This run uses the ASAP7 PDK with modified .lib files. The gates' delay, capacitance and power values were changed, so the results differ from those of the original ASAP7. The other PDK files (.lef, .gds, wire RC) are unchanged.

==> src/rtl/spi_display_receiver.sv <==
// SPI receiver for display controllers: deserialises MSB-first bytes tagged data/command
// and hands them to a valid/ready consumer. Define SPI_RX_BYTE_COUNT_EN to enable the per-frame byte counter.
module spi_display_receiver #(
    parameter int SYNC_STAGES = 2
) (
    input  logic        clk,
    input  logic        reset,
    input  logic        sclk,
    input  logic        mosi,
    input  logic        cs,
    input  logic        dc,
    output logic [7:0]  rxData,
    output logic        rxIsCmd,
    output logic        rxValid,
    input  logic        rxReady,
    output logic        overrun,
    output logic        frameError,
    output logic [15:0] byteCount
);

    typedef enum logic {
        IDLE,
        SHIFT
    } stateT;

    stateT state;

    logic [SYNC_STAGES-1:0] sclkSync;
    logic [SYNC_STAGES-1:0] mosiSync;
    logic [SYNC_STAGES-1:0] csSync;
    logic [SYNC_STAGES-1:0] dcSync;

    logic       sclkS;
    logic       mosiS;
    logic       csS;
    logic       dcS;
    logic       sclkPrev;
    logic       sclkRise;
    logic       commit;
    logic       consume;
    logic [2:0] bitCnt;
    // Only the first seven bits are stored; the eighth is taken straight from mosiS at commit.
    logic [6:0] shiftReg;
    logic [7:0] newByte;

    // Reset values match an idle bus so no false edges appear after reset release.
    always_ff @(posedge clk) begin
        if (reset) begin
            sclkSync <= '0;
            mosiSync <= '0;
            csSync   <= '1;
            dcSync   <= '1;
            sclkPrev <= 1'b0;
        end else begin
            sclkSync <= {sclkSync[SYNC_STAGES-2:0], sclk};
            mosiSync <= {mosiSync[SYNC_STAGES-2:0], mosi};
            csSync   <= {csSync[SYNC_STAGES-2:0], cs};
            dcSync   <= {dcSync[SYNC_STAGES-2:0], dc};
            sclkPrev <= sclkS;
        end
    end

    assign sclkS    = sclkSync[SYNC_STAGES-1];
    assign mosiS    = mosiSync[SYNC_STAGES-1];
    assign csS      = csSync[SYNC_STAGES-1];
    assign dcS      = dcSync[SYNC_STAGES-1];
    assign sclkRise = sclkS & ~sclkPrev;
    assign newByte  = {shiftReg, mosiS};
    assign commit   = (state == SHIFT) && !csS && sclkRise && (bitCnt == 3'd7);
    assign consume  = rxValid && rxReady;

    always_ff @(posedge clk) begin
        if (reset) begin
            state      <= IDLE;
            shiftReg   <= '0;
            bitCnt     <= '0;
            frameError <= 1'b0;
        end else begin
            frameError <= 1'b0;
            case (state)
                IDLE: begin
                    if (!csS) begin
                        state <= SHIFT;
                    end
                end
                SHIFT: begin
                    if (csS) begin
                        state      <= IDLE;
                        shiftReg   <= '0;
                        bitCnt     <= '0;
                        frameError <= (bitCnt != 3'd0);
                    end else if (sclkRise) begin
                        shiftReg <= newByte[6:0];
                        bitCnt   <= bitCnt + 3'd1;
                    end
                end
                default: state <= IDLE;
            endcase
        end
    end

    // A commit into a still-held byte is dropped; a same-cycle consume frees the slot first.
    always_ff @(posedge clk) begin
        if (reset) begin
            rxData  <= 8'h00;
            rxIsCmd <= 1'b0;
            rxValid <= 1'b0;
            overrun <= 1'b0;
        end else if (commit) begin
            if (rxValid && !rxReady) begin
                overrun <= 1'b1;
            end else begin
                rxData  <= newByte;
                rxIsCmd <= ~dcS;
                rxValid <= 1'b1;
            end
        end else if (consume) begin
            rxValid <= 1'b0;
        end
    end

`ifdef SPI_RX_BYTE_COUNT_EN
    logic        csPrev;
    logic [15:0] byteCountReg;

    // Counts every completed byte in the frame, dropped ones included.
    always_ff @(posedge clk) begin
        if (reset) begin
            csPrev       <= 1'b1;
            byteCountReg <= '0;
        end else begin
            csPrev <= csS;
            if (csPrev && !csS) begin
                byteCountReg <= '0;
            end else if (commit) begin
                byteCountReg <= byteCountReg + 16'd1;
            end
        end
    end

    assign byteCount = byteCountReg;
`else
    assign byteCount = 16'h0000;
`endif

endmodule

==> config.mk <==
export PLATFORM = asap7
export DESIGN_NAME = spi_display_receiver
export DESIGN_NICKNAME = d
export VERILOG_FILES = /design/src/rtl/spi_display_receiver.sv
export SDC_FILE = /design/constraint.sdc
export NUM_CORES = 1
export LEC_CHECK = 0
export CAP_MARGIN = 20
export CORE_ASPECT_RATIO = 1.25
export CORE_MARGIN = 1.5
export CORE_UTILIZATION = 58
export CORNER = TC
export DETAILED_ROUTE_END_ITERATION = 6
export DONT_BUFFER_PORTS = 1
export MAX_ROUTING_LAYER = M5
export PLACE_DENSITY = 0.86
export SETUP_SLACK_MARGIN = 50.0
export SLEW_MARGIN = 20
export SYNTH_ARGS = -nofsm -noshare
export SYNTH_HDL_FRONTEND = slang
export SYNTH_SLANG_ARGS = --single-unit
export TC_NLDM_LIB_FILES = /design/modified/asap7sc7p5t_AO_RVT_TT_nldm_211120.lib /design/modified/asap7sc7p5t_INVBUF_RVT_TT_nldm_220122.lib /design/modified/asap7sc7p5t_OA_RVT_TT_nldm_211120.lib /design/modified/asap7sc7p5t_SIMPLE_RVT_TT_nldm_211120.lib /design/modified/asap7sc7p5t_SEQ_RVT_TT_nldm_220123.lib
==> constraint.sdc <==
# times in ps, capacitances in fF
create_clock -name clk -period 200 [get_ports clk]
set_input_delay 20 -clock clk [delete_from_list [all_inputs] [get_ports clk]]
set_output_delay 20 -clock clk [all_outputs]
set_load 2 [all_outputs]
==> asap7_excerpts/config.mk <==
# From asap7/config.mk (excerpt)
# A value set with ?= is a default, which the design's own settings replace.
export DONT_USE_CELLS          = *x1p*_ASAP7* *xp*_ASAP7*
export DONT_USE_CELLS          += SDF* ICG*
export IO_PLACER_H             ?= M4
export IO_PLACER_V             ?= M5
export PLACE_DENSITY ?= 0.60
export MIN_ROUTING_LAYER       ?= M2
export MIN_CLK_ROUTING_LAYER   ?= M4
export MAX_ROUTING_LAYER       ?= M7
==> asap7_excerpts/tech.lef <==
# From asap7/lef/asap7_tech_1x_201209.lef (excerpt)
LAYER M2
  TYPE ROUTING ;
  DIRECTION HORIZONTAL ;
  WIDTH 0.018 ;
  PITCH 0.045 0.036 ;
END M2
LAYER M3
  TYPE ROUTING ;
  DIRECTION VERTICAL ;
  PITCH 0.036 ;
  WIDTH 0.018 ;
END M3
LAYER M4
  TYPE ROUTING ;
  DIRECTION HORIZONTAL ;
  PITCH 0.048 ;
  WIDTH 0.024 ;
END M4
LAYER M5
  TYPE ROUTING ;
  DIRECTION VERTICAL ;
  PITCH 0.048 ;
  WIDTH 0.024 ;
END M5
LAYER M6
  TYPE ROUTING ;
  DIRECTION HORIZONTAL ;
  PITCH 0.064 ;
  WIDTH 0.032 ;
END M6
LAYER M7
  TYPE ROUTING ;
  DIRECTION VERTICAL ;
  PITCH 0.064 ;
  WIDTH 0.032 ;
  TYPE ROUTING ;
  DIRECTION VERTICAL ;
END M7
# From asap7/lef/asap7sc7p5t_28_R_1x_220121a.lef (excerpt)
SITE asap7sc7p5t
  CLASS CORE ;
  SIZE 0.054 BY 0.270 ;
END asap7sc7p5t
==> asap7_excerpts/setRC.tcl <==
# From asap7/setRC.tcl (excerpt)
# Resistance in kohm and capacitance in fF, per um of wire. Final timing uses extracted values instead.
set_layer_rc -layer M2 -resistance 4.62311E-02 -capacitance 1.84542E-01
set_layer_rc -layer M3 -resistance 3.63251E-02 -capacitance 1.53955E-01
set_layer_rc -layer M4 -resistance 2.03083E-02 -capacitance 1.89434E-01
set_layer_rc -layer M5 -resistance 1.93005E-02 -capacitance 1.71593E-01
set_layer_rc -layer M6 -resistance 1.18619E-02 -capacitance 1.76146E-01
set_layer_rc -layer M7 -resistance 1.25311E-02 -capacitance 1.47030E-01
set_wire_rc -signal -resistance 3.23151E-02 -capacitance 1.73323E-01
set_wire_rc -clock -resistance 5.13971E-02 -capacitance 1.44549E-01
==> asap7_excerpts/modified/cells.lib <==
/* modified .lib (not the original values) */
/* An excerpt, not the whole library; the values are the modified ones that the flow read. Cells:
   for some kinds of gate, the type with the most total area after synthesis of run 1. It also
   covers part of the worst setup path after layout of run 1. Delay tables are given for some arcs
   of that path, cut to the rows and columns near its slews and loads. Of an arc's conditions, only
   those that set its delay on the path are kept. The other tables are samples, cut to their first
   index points. All files have the units and conditions of the first. Everything else is left out.
   */
/* /design/modified/asap7sc7p5t_AO_RVT_TT_nldm_211120.lib (modified) */
library (asap7sc7p5t_AO_RVT_TT_nldm_211120) {
  delay_model : table_lookup;
  capacitive_load_unit (1,ff);
  leakage_power_unit : "1pW";
  time_unit : "1ps";
  voltage_unit : "1V";
  nom_voltage : 0.7;
  lu_table_template (delay_template_7x7_x1) {
    variable_1 : input_net_transition;
    variable_2 : total_output_net_capacitance;
  }
  power_lut_template (power_template_7x7_x1) {
    variable_1 : input_transition_time;
    variable_2 : total_output_net_capacitance;
  }
  cell (AOI211x1_ASAP7_75t_R) {
    area : 0.17496;
    leakage_power () {
      value : 147.385;
    }
    pin (Y) {
      direction : output;
      function : "(!A1 * !B * !C) + (!A2 * !B * !C)";
      timing () {
        related_pin : "A1";
        timing_sense : negative_unate;
        timing_type : combinational;
        cell_rise (delay_template_7x7_x1) {
          index_1 ("5, 10, 20");
          index_2 ("0.72, 1.44, 2.88");
          values ( \
            "9.83097, 12.9362, 19.1123", \
            "10.7952, 13.9088, 20.0959", \
            "12.399, 15.5504, 21.7445" \
          );
        }
      }
      internal_power () {
        related_pin : "C";
        when : "(!A1 * !A2 * !B)";
        rise_power (power_template_7x7_x1) {
          index_1 ("5, 10, 20");
          index_2 ("0.72, 1.44, 2.88");
          values ( \
            "0.287103, 0.290871, 0.294165", \
            "0.280081, 0.283717, 0.289209", \
            "0.274269, 0.278191, 0.280269" \
          );
        }
      }
    }
    pin (A1) {
      direction : input;
      capacitance : 0.739217;
    }
    pin (A2) {
      direction : input;
      capacitance : 0.814552;
    }
    pin (B) {
      direction : input;
      capacitance : 0.792605;
    }
    pin (C) {
      direction : input;
      capacitance : 0.867771;
    }
  }
}
/* /design/modified/asap7sc7p5t_INVBUF_RVT_TT_nldm_220122.lib (modified) */
library (asap7sc7p5t_INVBUF_RVT_TT_nldm_211120) {
  lu_table_template (delay_template_7x7_x1) {
    variable_1 : input_net_transition;
    variable_2 : total_output_net_capacitance;
  }
  power_lut_template (power_template_7x7_x1) {
    variable_1 : input_transition_time;
    variable_2 : total_output_net_capacitance;
  }
  cell (BUFx2_ASAP7_75t_R) {
    area : 0.0729;
    leakage_power () {
      value : 230.56;
    }
    pin (Y) {
      direction : output;
      function : "A";
      internal_power () {
        related_pin : "A";
        rise_power (power_template_7x7_x1) {
          index_1 ("5, 10, 20");
          index_2 ("1.44, 2.88, 5.76");
          values ( \
            "0.170317, 0.178462, 0.185817", \
            "0.166745, 0.174214, 0.182543", \
            "0.15931, 0.164077, 0.169425" \
          );
        }
      }
    }
    pin (A) {
      direction : input;
      capacitance : 0.400709;
    }
  }
  cell (BUFx3_ASAP7_75t_R) {
    area : 0.08748;
    pin (Y) {
      direction : output;
      function : "A";
      timing () {
        related_pin : "A";
        timing_sense : positive_unate;
        timing_type : combinational;
        cell_fall (delay_template_7x7_x1) {
          index_1 ("10, 20");
          index_2 ("2.88, 5.76, 11.52");
          values ( \
            "13.1625, 15.5671, 19.8376", \
            "15.5113, 17.9026, 22.0647" \
          );
        }
      }
    }
    pin (A) {
      direction : input;
      capacitance : 0.472193;
    }
  }
  cell (INVx1_ASAP7_75t_R) {
    area : 0.04374;
    leakage_power () {
      value : 72.1339;
    }
    pin (Y) {
      direction : output;
      function : "!A";
      timing () {
        related_pin : "A";
        timing_sense : negative_unate;
        timing_type : combinational;
        cell_rise (delay_template_7x7_x1) {
          index_1 ("5, 10");
          index_2 ("0.72, 1.44, 2.88");
          values ( \
            "6.97622, 9.93966, 15.7313", \
            "8.78635, 11.7321, 17.486" \
          );
        }
      }
    }
    pin (A) {
      direction : input;
      capacitance : 0.545537;
    }
  }
}
/* /design/modified/asap7sc7p5t_OA_RVT_TT_nldm_211120.lib (modified) */
library (asap7sc7p5t_OA_RVT_TT_nldm_211120) {
  lu_table_template (delay_template_7x7_x1) {
    variable_1 : input_net_transition;
    variable_2 : total_output_net_capacitance;
  }
  cell (OA211x2_ASAP7_75t_R) {
    area : 0.11664;
    pin (Y) {
      direction : output;
      function : "(A1 * B * C) + (A2 * B * C)";
      timing () {
        related_pin : "B";
        timing_sense : positive_unate;
        timing_type : combinational;
        when : "(A1 * A2 * C)";
        cell_fall (delay_template_7x7_x1) {
          index_1 ("5, 10");
          index_2 ("1.44, 2.88");
          values ( \
            "24.2121, 26.9784", \
            "25.4164, 28.2059" \
          );
        }
      }
    }
    pin (A1) {
      direction : input;
      capacitance : 0.409997;
    }
    pin (A2) {
      direction : input;
      capacitance : 0.434203;
    }
    pin (B) {
      direction : input;
      capacitance : 0.330802;
    }
    pin (C) {
      direction : input;
      capacitance : 0.339741;
    }
  }
  cell (OA21x2_ASAP7_75t_R) {
    area : 0.10206;
    leakage_power () {
      value : 204.495;
    }
    pin (Y) {
      direction : output;
      function : "(A1 * B) + (A2 * B)";
    }
    pin (A1) {
      direction : input;
      capacitance : 0.465935;
    }
    pin (A2) {
      direction : input;
      capacitance : 0.491308;
    }
    pin (B) {
      direction : input;
      capacitance : 0.481029;
    }
  }
}
/* /design/modified/asap7sc7p5t_SIMPLE_RVT_TT_nldm_211120.lib (modified) */
library (asap7sc7p5t_SIMPLE_RVT_TT_nldm_211120) {
  lu_table_template (delay_template_7x7_x1) {
    variable_1 : input_net_transition;
    variable_2 : total_output_net_capacitance;
  }
  cell (AND2x2_ASAP7_75t_R) {
    area : 0.08748;
    leakage_power () {
      value : 191.726;
    }
    pin (Y) {
      direction : output;
      function : "(A * B)";
      timing () {
        related_pin : "A";
        timing_sense : positive_unate;
        timing_type : combinational;
        cell_rise (delay_template_7x7_x1) {
          index_1 ("5, 10, 20");
          index_2 ("1.44, 2.88, 5.76");
          values ( \
            "12.1654, 14.4087, 18.3062", \
            "12.9237, 15.1602, 19.0727", \
            "14.369, 16.6017, 20.5042" \
          );
        }
      }
    }
    pin (A) {
      direction : input;
      capacitance : 0.372161;
    }
    pin (B) {
      direction : input;
      capacitance : 0.405268;
    }
  }
  cell (NAND2x1_ASAP7_75t_R) {
    area : 0.08748;
    leakage_power () {
      value : 143.24;
    }
    pin (Y) {
      direction : output;
      function : "(!A) + (!B)";
      timing () {
        related_pin : "A";
        timing_sense : negative_unate;
        timing_type : combinational;
        cell_rise (delay_template_7x7_x1) {
          index_1 ("5, 10, 20");
          index_2 ("0.72, 1.44");
          values ( \
            "10.4809, 13.4747", \
            "12.2134, 15.3055", \
            "15.9082, 18.942" \
          );
        }
      }
    }
    pin (A) {
      direction : input;
      capacitance : 0.841656;
    }
    pin (B) {
      direction : input;
      capacitance : 0.841781;
    }
  }
  cell (NOR2x1_ASAP7_75t_R) {
    area : 0.08748;
    leakage_power () {
      value : 96.8341;
    }
    pin (Y) {
      direction : output;
      function : "(!A * !B)";
      timing () {
        related_pin : "A";
        timing_sense : negative_unate;
        timing_type : combinational;
        cell_rise (delay_template_7x7_x1) {
          index_1 ("5, 10, 20");
          index_2 ("0.72, 1.44, 2.88");
          values ( \
            "9.49606, 12.3667, 18.0219", \
            "11.0345, 13.9278, 19.6124", \
            "13.4771, 16.6966, 22.4117" \
          );
        }
      }
    }
    pin (A) {
      direction : input;
      capacitance : 0.781061;
    }
    pin (B) {
      direction : input;
      capacitance : 0.7934;
    }
  }
  cell (OR2x2_ASAP7_75t_R) {
    area : 0.08748;
    leakage_power () {
      value : 162.201;
    }
    pin (Y) {
      direction : output;
      function : "(A) + (B)";
    }
    pin (A) {
      direction : input;
      capacitance : 0.369903;
    }
    pin (B) {
      direction : input;
      capacitance : 0.380158;
    }
  }
  cell (OR5x1_ASAP7_75t_R) {
    area : 0.11664;
    pin (Y) {
      direction : output;
      function : "(A) + (B) + (C) + (D) + (E)";
      timing () {
        related_pin : "A";
        timing_sense : positive_unate;
        timing_type : combinational;
        cell_fall (delay_template_7x7_x1) {
          index_1 ("5, 10, 20");
          index_2 ("0.72, 1.44");
          values ( \
            "27.6053, 31.0147", \
            "28.1964, 31.5989", \
            "29.7497, 33.157" \
          );
        }
      }
    }
    pin (A) {
      direction : input;
      capacitance : 0.377163;
    }
    pin (B) {
      direction : input;
      capacitance : 0.342857;
    }
    pin (C) {
      direction : input;
      capacitance : 0.341644;
    }
    pin (D) {
      direction : input;
      capacitance : 0.342104;
    }
    pin (E) {
      direction : input;
      capacitance : 0.369339;
    }
  }
  cell (TIELOx1_ASAP7_75t_R) {
    area : 0.04374;
    leakage_power () {
      value : 1.98671;
    }
    pin (L) {
      direction : output;
      function : "0";
    }
  }
}
/* /design/modified/asap7sc7p5t_SEQ_RVT_TT_nldm_220123.lib (modified) */
library (asap7sc7p5t_SEQ_RVT_TT_nldm_220123) {
  lu_table_template (delay_template_7x7) {
    variable_1 : input_net_transition;
    variable_2 : total_output_net_capacitance;
  }
  power_lut_template (passive_power_template_7x1) {
    variable_1 : input_transition_time;
  }
  cell (DFFHQNx1_ASAP7_75t_R) {
    area : 0.2916;
    leakage_power () {
      value : 326.227;
    }
    pin (QN) {
      direction : output;
      function : "IQN";
      timing () {
        related_pin : "CLK";
        timing_sense : non_unate;
        timing_type : rising_edge;
        cell_fall (delay_template_7x7) {
          index_1 ("10, 20");
          index_2 ("1.44, 2.88");
          values ( \
            "31.4199, 36.4099", \
            "33.3836, 38.3726" \
          );
        }
      }
    }
    pin (CLK) {
      direction : input;
      capacitance : 0.441504;
      internal_power () {
        when : "(!D * !QN)";
        fall_power (passive_power_template_7x1) {
          index_1 ("5, 10");
          values ( \
            "0.671389, 0.667374" \
          );
        }
      }
    }
    pin (D) {
      direction : input;
      capacitance : 0.519704;
    }
    ff (IQN,IQNN) {
      clocked_on : "CLK";
      next_state : "!D";
    }
  }
}
# results with the modified .lib
; Word level (Yosys, flattened, before mapping)
; Index checks and enable logic that the tools add are counted.
[word_totals]
in_bits = 7
word_cells = 45
ff_bits = 32
output_inout_bits = 28
[op_classes]
muxes = 8
eq_ne = 2
n_addsub = 1
reduce_logical = 15
n_bitwise = 6
[ops]
columns = op, n
row1 = $mux W7, 2
row2 = $reduce_and A2 Y1, 4
row3 = $mux W3, 2
row4 = $logic_and A1 B1 Y1, 5
row5 = $not A1 Y1, 5
row6 = $mux W1, 4
row7 = $reduce_bool A2 Y1, 2
row8 = $add A3 B1 Y3 const B, 1
row9 = $eq A3 B3 Y1 const B, 1
row10 = $reduce_bool A3 Y1, 1
row11 = $reduce_or A3 Y1, 1
row12 = $logic_not A1 Y1, 2
row13 = $ne A2 B2 Y1 const B, 1
row14 = $and A1 B1 Y1, 1

; Depth between registers and ports, before layout
; Gate-level depths: netlist of run 1.
[depth]
depth_word = 6
mapped_depth = 7
depth_no_buf = 4

; Worst setup path before layout of run 1
; No wires, ideal clock.
[synth_path]
path_kind = reg-to-reg
start = register bitCnt[0]
end = register rxIsCmd
arrival_ps = 169.6
path_stages_with_launch = 7
setup_ps = 2.6
t_required_ps = 197.4
path_slack_ps = 27.8
synth_period_minus_slack_ps = 172.2
cell_sequence = DFFHQNx1 OR3x1 OR5x1 BUFx6f OR3x1 OA211x2 BUFx6f
[synth_between]
elab_chain_cells = 3
[synth_lines]
columns = item, line_no
row1 = start: declaration, 41  ; logic [2:0] bitCnt;
row2 = start signal: assignment, 94  ; bitCnt <= bitCnt + 3'd1;
row3 = $eq A3 B3 Y1, 69  ; assign commit = (state == SHIFT) && !csS && sclkRise && (bitCnt == 3'd7);
row4 = $logic_and A1 B1 Y1, 69
row5 = $reduce_and A2 Y1 (no line), n/a
row6 = end signal: assignment, 114  ; rxIsCmd <= ~dcS;
row7 = end: declaration, 13  ; output logic rxIsCmd,
; Every way passes these cells.
; A chain may end at the register's enable or synchronous reset.

; Worst setup path in the final report of run 1
[layout_path]
start = register bitCnt[1]
end = register rxData[1]
[layout_between]
elab_chain_cells = 3
[layout_lines]
columns = item, line_no
row1 = $eq A3 B3 Y1, 69
row2 = $logic_and A1 B1 Y1, 69
row3 = $reduce_and A2 Y1 (no line), n/a
row4 = end signal: assignment, 113  ; rxData <= newByte;
row5 = end: declaration, 12  ; output logic [7:0] rxData,
; Every way passes these cells.

; Use of the excerpt's cells after synthesis of run 1
[synth_cells_by_type]
columns = lib_cell, n, area_um2
row1 = DFFHQNx1, 32, 9.331
row2 = BUFx2, 28, 2.041
row3 = AOI211x1, 8, 1.400
row4 = INVx1, 21, 0.919
row5 = OA21x2, 8, 0.816
row6 = OR2x2, 9, 0.787
row7 = NOR2x1, 5, 0.437
row8 = AND2x2, 3, 0.262
row9 = NAND2x1, 3, 0.262
row10 = OA211x2, 2, 0.233
row11 = OR5x1, 1, 0.117
row12 = TIELOx1, 1, 0.044
row13 = types not in the excerpt (12), 35, 3.674
row14 = total, 156, 20.325

; Cell delays on the worst setup path of the routed design of run 1
; Extracted parasitics: loads include the wires, and delays are computed at the effective capacitance, not at the whole load.
[layout_launch]
path_kind = reg-to-reg
launch_clock_arrival_ps = 29.3
[layout_arcs]
columns = lib_cell, pins, edge_in_out, wire_delay_in_ps, input_transition_ps, fanout, load_cap_fF, cell_delay_ps
row1 = DFFHQNx1, CLK->QN, rise->fall, 0.0, 18.2, 3, 1.66, 33.7
row2 = OR3x1, B->Y, fall->fall, 0.1, 16.0, 1, 0.40, 21.3
row3 = OR5x1, A->Y, fall->fall, 0.0, 7.2, 2, 1.10, 29.6
row4 = BUFx3, A->Y, fall->fall, 0.1, 14.2, 4, 3.14, 14.3
row5 = OR3x1, C->Y, fall->fall, 0.2, 7.8, 1, 0.40, 20.2
row6 = OA211x2, B->Y, fall->fall, 0.0, 8.0, 1, 0.67, 23.4
[layout_path_end]
arrival_ps = 172.3
t_required_ps = 227.1
path_slack_ps = 54.8

# results with the modified .lib
==> key figures, run 1 <==
Min path
  • Worst Hold End: dcSync[1]$_SDFF_PP1_
  • Hold Path Cell Cnt: 2
  • Hold Path Class: input pin to flip-flop
  • Worst Hold Launch: reset

Cells and area
  • Area Growth Syn to Fin: 9.610%
  • Post-layout nets: 170
  • N_diodes: 0
  • Finished Layout Cells: 212
  • Share of layout cells above drive strength 1: 0.2927

Die
  • Die X: 8.294 um
  • # IOs: 35
  • Die Footprint: 79.77 um^2
  • Initial cell density of the core: 0.5988
  • Core Region: 33.94 um^2
  • Site Rows: 24
  • Die Span Y: 9.618 um

Setup path
  • Crit path DAT: 172 ps
  • Worst setup path category: flip-flop to flip-flop
  • Worst setup EP type: flip-flop
  • Cell breakdown of the critical path: OR3x1 > OR5x1 > BUFx3 > OR3x1 > OA211x2
  • Worst reg2reg path startpoint: bitCnt[1]$_SDFFE_PP0P_
  • Worst EP required: 227 ps
  • CP max stage delay: 34 ps
  • CP dominant cell by count: OR3x1
  • Flop2flop setup slack: 55 ps
  • Reg2reg end: rxData[1]$_SDFFE_PP0P_
  • Startpoint types: flip-flop
  • CP max FO: 4
  • Crit path max-delay cell type: DFFHQNx1
  • Cell count of the worst reg-to-reg path: 5

Yosys
  • Mapped Area: 20.33 um^2
  • Netlist cell types: 24
  • Top post-synthesis cells by count: DFFHQNx1 (32), BUFx2 (28), INVx1 (21)
  • FF+latch count, synth: 32
  • Async S/R FF share, synth: 0
  • Post-Syn Area per Cell: 0.1303 um^2
  • Synth warn: 1
  • Synth top area share: 0.4591
  • Most used DFF post-synth: DFFHQNx1
  • Largest cells by area after synthesis: DFFHQNx1 (46%), BUFx2 (10%), AOI211x1 (6.9%), AOI21x1 (5.2%), INVx1 (4.5%)
  • Count leader, synth: DFFHQNx1
  • Post-synthesis cell count: 156
  • Seq/Total Area, Yosys: 0.4591
  • Area leader, netlist: DFFHQNx1

Power and ir drop
  • Power Density: 17130 mW/mm^2
  • P_leak: 0.02800 uW
  • Peak supply drop: 7.454 mV

Clock network
  • CTS tree: done
  • Clock latency on the worst-skew pair: 30 ps
  • CTS root buf: BUFx2
  • CTS sink count: 32
  • Clock Path Buffers: 2
  • Clock buffer count from CTS: 5
  • Post-CTS sizing: 0
  • Reg clk slew, reported paths: 19 ps
  • H-Tree Depth: 2

STA
  • RSZ-0062 raised after global routing: false
  • Final setup TNS: 0 ps
  • Worst slew margin: 0.7538
  • Max Fclk: 6.887 GHz
  • Fin. Hold Viols: 0
  • Slew Viols, Final: 0
  • Period minus WS final: 145.2 ps
  • Final setup fails: 0
  • Worst-Margin Slew: 78.78 ps
  • Period utilisation layout: 0.7260
  • Clock Skews: 2.528 ps
  • Worst setup margin: 54.80 ps

Detailed routing
  • Wire length on M4: 23 um
  • Routed len/inst: 1.462 um
  • Antenna viol nets, final: 0
  • Vias/cell: 5.491
  • Via count: 1164
  • Pre-Repair DR Iteration Count: 2
  • Post-route M2 wirelength: 114 um
  • DRC Markers: 0
  • Length of routed M3 wiring: 153 um
  • Post-Route WL: 310 um
  • Initial DRC Count: 47

GRT
  • Vias in the first global route: 1158
  • GRT Resource Usage Total: 0.06478
  • First-pass GRT wire length: 503 um
  • Remaining Overflow, GRT: 0
  • Largest net degree at the start of global routing: 25

Placed design
  • Dpl hpwl: 226.1 um
  • GP Congestion: 0.5157
  • Post-place setup slack: 34.22 ps
  • Dpl cells: 190
  • PortBufs: 0

Run
  • Max-cap viol count: 0

Outcome
  • Status: complete, no violations
-- sequential cells by signal, indices dropped and copies added (netlist names), 2 cells and up --
name,cells
rxData,8
shiftReg,7
bitCnt,3
mosiSync,2
sclkSync,2
dcSync,2
csSync,2
-- where the power goes --
group          leakage [uW]  internal [uW]  switching [uW]  total, uW
clock               0.00207           82.7            59.2        142
combinational        0.0159           3.96            10.7       14.7
sequential           0.0100            224            1.20        225
-- cell type report --
cell class                 instances  area [um^2]
fill                             166        11.66
sequential                        32        9.331
multi-input combinational         71        7.640
tap                               48        1.400
timing repair buffer              15        1.268
inverter                          22       0.9769
clock buffer                       7       0.8894
tie                               16       0.6998
clock inverter                     1      0.07290
-- kinds of logic (layout without fill, tap and decap cells) --
| logic type | after synthesis | count (layout) | synth area share |
|---|---|---|---|
| DFF | 32 | 32 | 0.4591 |
| other | 1 | 16 | 0.002152 |
| AOI/OAI and AO/OA | 39 | 39 | 0.2281 |
| and+or+nand+nor | 32 | 32 | 0.1478 |
| buffers and inverters | 52 | 45 | 0.1628 |
-- how the worst max path moves through the flow --
stage,startpoint,endpoint
6_report,bitCnt[1]$_SDFFE_PP0P_,rxData[1]$_SDFFE_PP0P_
2_1_floorplan,bitCnt[0]$_SDFFE_PP0P_,rxIsCmd$_SDFFE_PP0P_
4_1_cts,bitCnt[1]$_SDFFE_PP0P_,rxIsCmd$_SDFFE_PP0P_
5_1_grt,bitCnt[1]$_SDFFE_PP0P_,rxData[7]$_SDFFE_PP0P_
3_5_place_dp,bitCnt[0]$_SDFFE_PP0P_,rxData[1]$_SDFFE_PP0P_
3_3_place_gp,bitCnt[0]$_SDFFE_PP0P_,rxData[1]$_SDFFE_PP0P_
-- critical path: cells and delay by family, from the launching register on --
family	cells	cell delay (ps)
and+or+nand+nor	3	71
DFF	1	34
AOI/OAI and AO/OA	1	23
buffers and inverters	1	14
-- metrics by stage --
| stage | hold slack (ps) | cell area [um^2] | total power, uW | util |
|---|---|---|---|---|
| floorplan | 23.57 | 21.00 | 250.6 | - |
| global placement | 19.81 | 20.14 | 241.6 | 0.5932 |
| detailed placement | 20.65 | 20.14 | 241.9 | 0.5932 |
| CTS | 0.3504 | 22.05 | 382.2 | 0.6495 |
| global route | 2.761 | 22.28 | 389.6 | 0.6564 |
| finish | 3.177 | 22.28 | 381.6 | 0.6564 |
-- cell usage in the layout, fill, tap and decap left out, drive strengths merged --
cell type and n:
BUF 22, OA211 2, TIELO 16, OR3 4
OR4 2, AND3 2, NAND3 1, OAI21 1
OA21 8, INV 23, OR5 1, AND2 3
AOI21 9, OR2 9, AO33 1, NAND2 3
AND4 1, AO21 10, DFFHQN 32, NOR2 6
AOI211 8
-- per-layer routing --
layer  GRT usage  vias up  part of all wire
M7             -        -                 0
M6             -        0                 0
M5       0.02546        0             0.058
M2        0.1019      609              0.37
M1             -      480                 -
M3       0.09684       52              0.49
M4       0.01925       23             0.074
-- repair_timing --
item / in CTS / in global routing
pin swaps: 1 / 0
setup endpoints to repair: 9 / 8
setup buffers: 6 / 1
hold buffers: 5 / 2
hold endpoints to repair: 26 / 2
(Power assumes the default switching activity.)
==> run 2, diff against run 1 <==
CORE_UTILIZATION = 55   (was 58)
clock period = 120 ps   (was 200 ps; I/O delays follow)
# results with the modified .lib
==> key figures, run 2 (synthesis results as in run 1) <==
Cells and area
  • Post-layout nets: 194
  • Area Growth Syn to Fin: 23.81%
  • Regs by FF count: rxData: 8 flops, shiftReg: 7 flops, bitCnt: 3 flops
  • Share of layout cells above drive strength 1: 0.4521
  • Most flops, register: rxData
  • Commonest non-fill, non-tap cell in the layout: DFFHQNx1
  • N_diodes: 0
  • Final Util: 0.7192
  • Max FFs per register: 8
  • Most frequent cells in the layout: DFFHQNx1 (32), BUFx3 (24), TIELOx1 (16)

Detailed routing
  • Post-Route WL: 353 um
  • DRC Markers: 0
  • Antenna viol nets, final: 0
  • Vias/cell: 5.339
  • Routed len/inst: 1.496 um
  • Length of routed M3 wiring: 187 um
  • Via count: 1260
  • Wire length on M4: 31 um
  • Initial DRC Count: 11
  • Post-route M2 wirelength: 120 um
  • DR top layer: M5
  • Pre-Repair DR Iteration Count: 4

Clock network
  • Clock Path Buffers: 2
  • H-Tree Depth: 2
  • CTS root buf: BUFx2
  • Clock buffer count from CTS: 5
  • Reg clk slew, reported paths: 19 ps
  • Clock latency on the worst-skew pair: 30 ps
  • CTS tree: done
  • CTS sink count: 32

STA
  • Period utilisation layout: 1.175
  • Max Fclk: 7.090 GHz
  • Worst-Margin Slew: 57.03 ps
  • Worst slew margin: 0.8218
  • Worst setup margin: -21.04 ps
  • RSZ-0062 raised after global routing: true
  • Fin. Hold Viols: 0
  • Clock Skews: 2.792 ps
  • Final Hold Slack: 2.909 ps
  • Slew Viols, Final: 0
  • Period minus WS final: 141.0 ps
  • Final setup fails: 21

Die
  • Die Span Y: 9.796 um
  • Die X: 8.437 um
  • # IOs: 35
  • Initial cell density of the core: 0.5808
  • Core Region: 34.99 um^2
  • Die Footprint: 82.65 um^2
  • Site Rows: 24

GRT
  • First-pass GRT wire length: 567 um
  • Largest net degree at the start of global routing: 26
  • GRT Resource Usage Total: 0.06905
  • Vias in the first global route: 1348
  • Remaining Overflow, GRT: 0

Setup path
  • CP max FO: 6
  • Worst setup EP type: flip-flop
  • Crit path DAT: 169 ps
  • Startpoint types: flip-flop
  • Worst setup path category: flip-flop to flip-flop
  • Worst EP required: 148 ps

Power and ir drop
  • P_leak: 0.03973 uW
  • Power Density: 25780 mW/mm^2
  • Design Power: 648.9 uW
  • Peak supply drop: 12.65 mV

Outcome
  • Failing checks: setup timing
  • Status: finished with violations

Min path
  • Hold Path Class: input pin to flip-flop

Run
  • Max-cap viol count: 0

Placed design
  • Dpl hpwl: 254.9 um
  • GP Congestion: 0.5012
  • Post-place setup slack: -24.78 ps
  • PortBufs: 0
-- run 2: cell count changes in the layout (fill, tap and decap cells not counted), sizes merged --
cell  before  now
BUF       22   46
-- run 2: power by group --
part	internal (uW)	switching, uW
clock network	138	104
logic	12.3	20.0
registers	372	1.83
-- run 2: what timing repair did --
item                                    in CTS  in global routing
resized for setup                           15                  4
hold endpoints to repair                    29                  0
hold buffers                                 9                  0
endpoints found under the setup margin      34                 39
setup buffers                               13                  3
pin swaps                                   23                  9
-- run 2: worst paths after layout --
kind,start,cells past startpoint,to,slack (ps)
worst max-delay path,bitCnt[2]$_SDFFE_PP0P_,5,rxData[1]$_SDFFE_PP0P_,-21
worst min-delay path,mosi,3,mosiSync[0]$_SDFF_PP0_,3
worst max register to register,bitCnt[2]$_SDFFE_PP0P_,5,rxData[1]$_SDFFE_PP0P_,-21
worst min register to register,dcSync[0]$_SDFF_PP1_,1,dcSync[1]$_SDFF_PP1_,28
-- run 2: area by class of cell --
cell class	instances	area, um^2
clock buffers	7	0.8894
repair buffers	39	3.878
multi-input cells	71	7.698
tie cells	16	0.6998
fillers	163	9.827
inverters	22	1.196
clock inverters	1	0.07290
well taps	48	1.400
flip-flops and latches	32	9.331
-- run 2: stage by stage --
stage	cell area, um^2	instances	setup TNS (ps)
detailed placement	21.53	203	-286.1
finish	25.17	236	-265.7
global route	25.17	236	-343.8
CTS	24.65	233	-216.1
floorplan	21.13	171	-345.0
global placement	21.53	203	-269.6
-- run 2: routing by layer --
layer  GRT usage  vias to the layer above
M1             -                      528
M2       0.09485                      657
M3        0.1142                       57
M4       0.03060                       18
M5       0.01760                        0
M6             -                        0
M7             -                        -
-- run 2: worst max-delay path, cell delays in order (launching register included) --
cell      delay (ps)
DFFHQNx1          31
OR3x1             22
OR5x1             29
BUFx6f            13
OR3x1             20
OA211x2           23
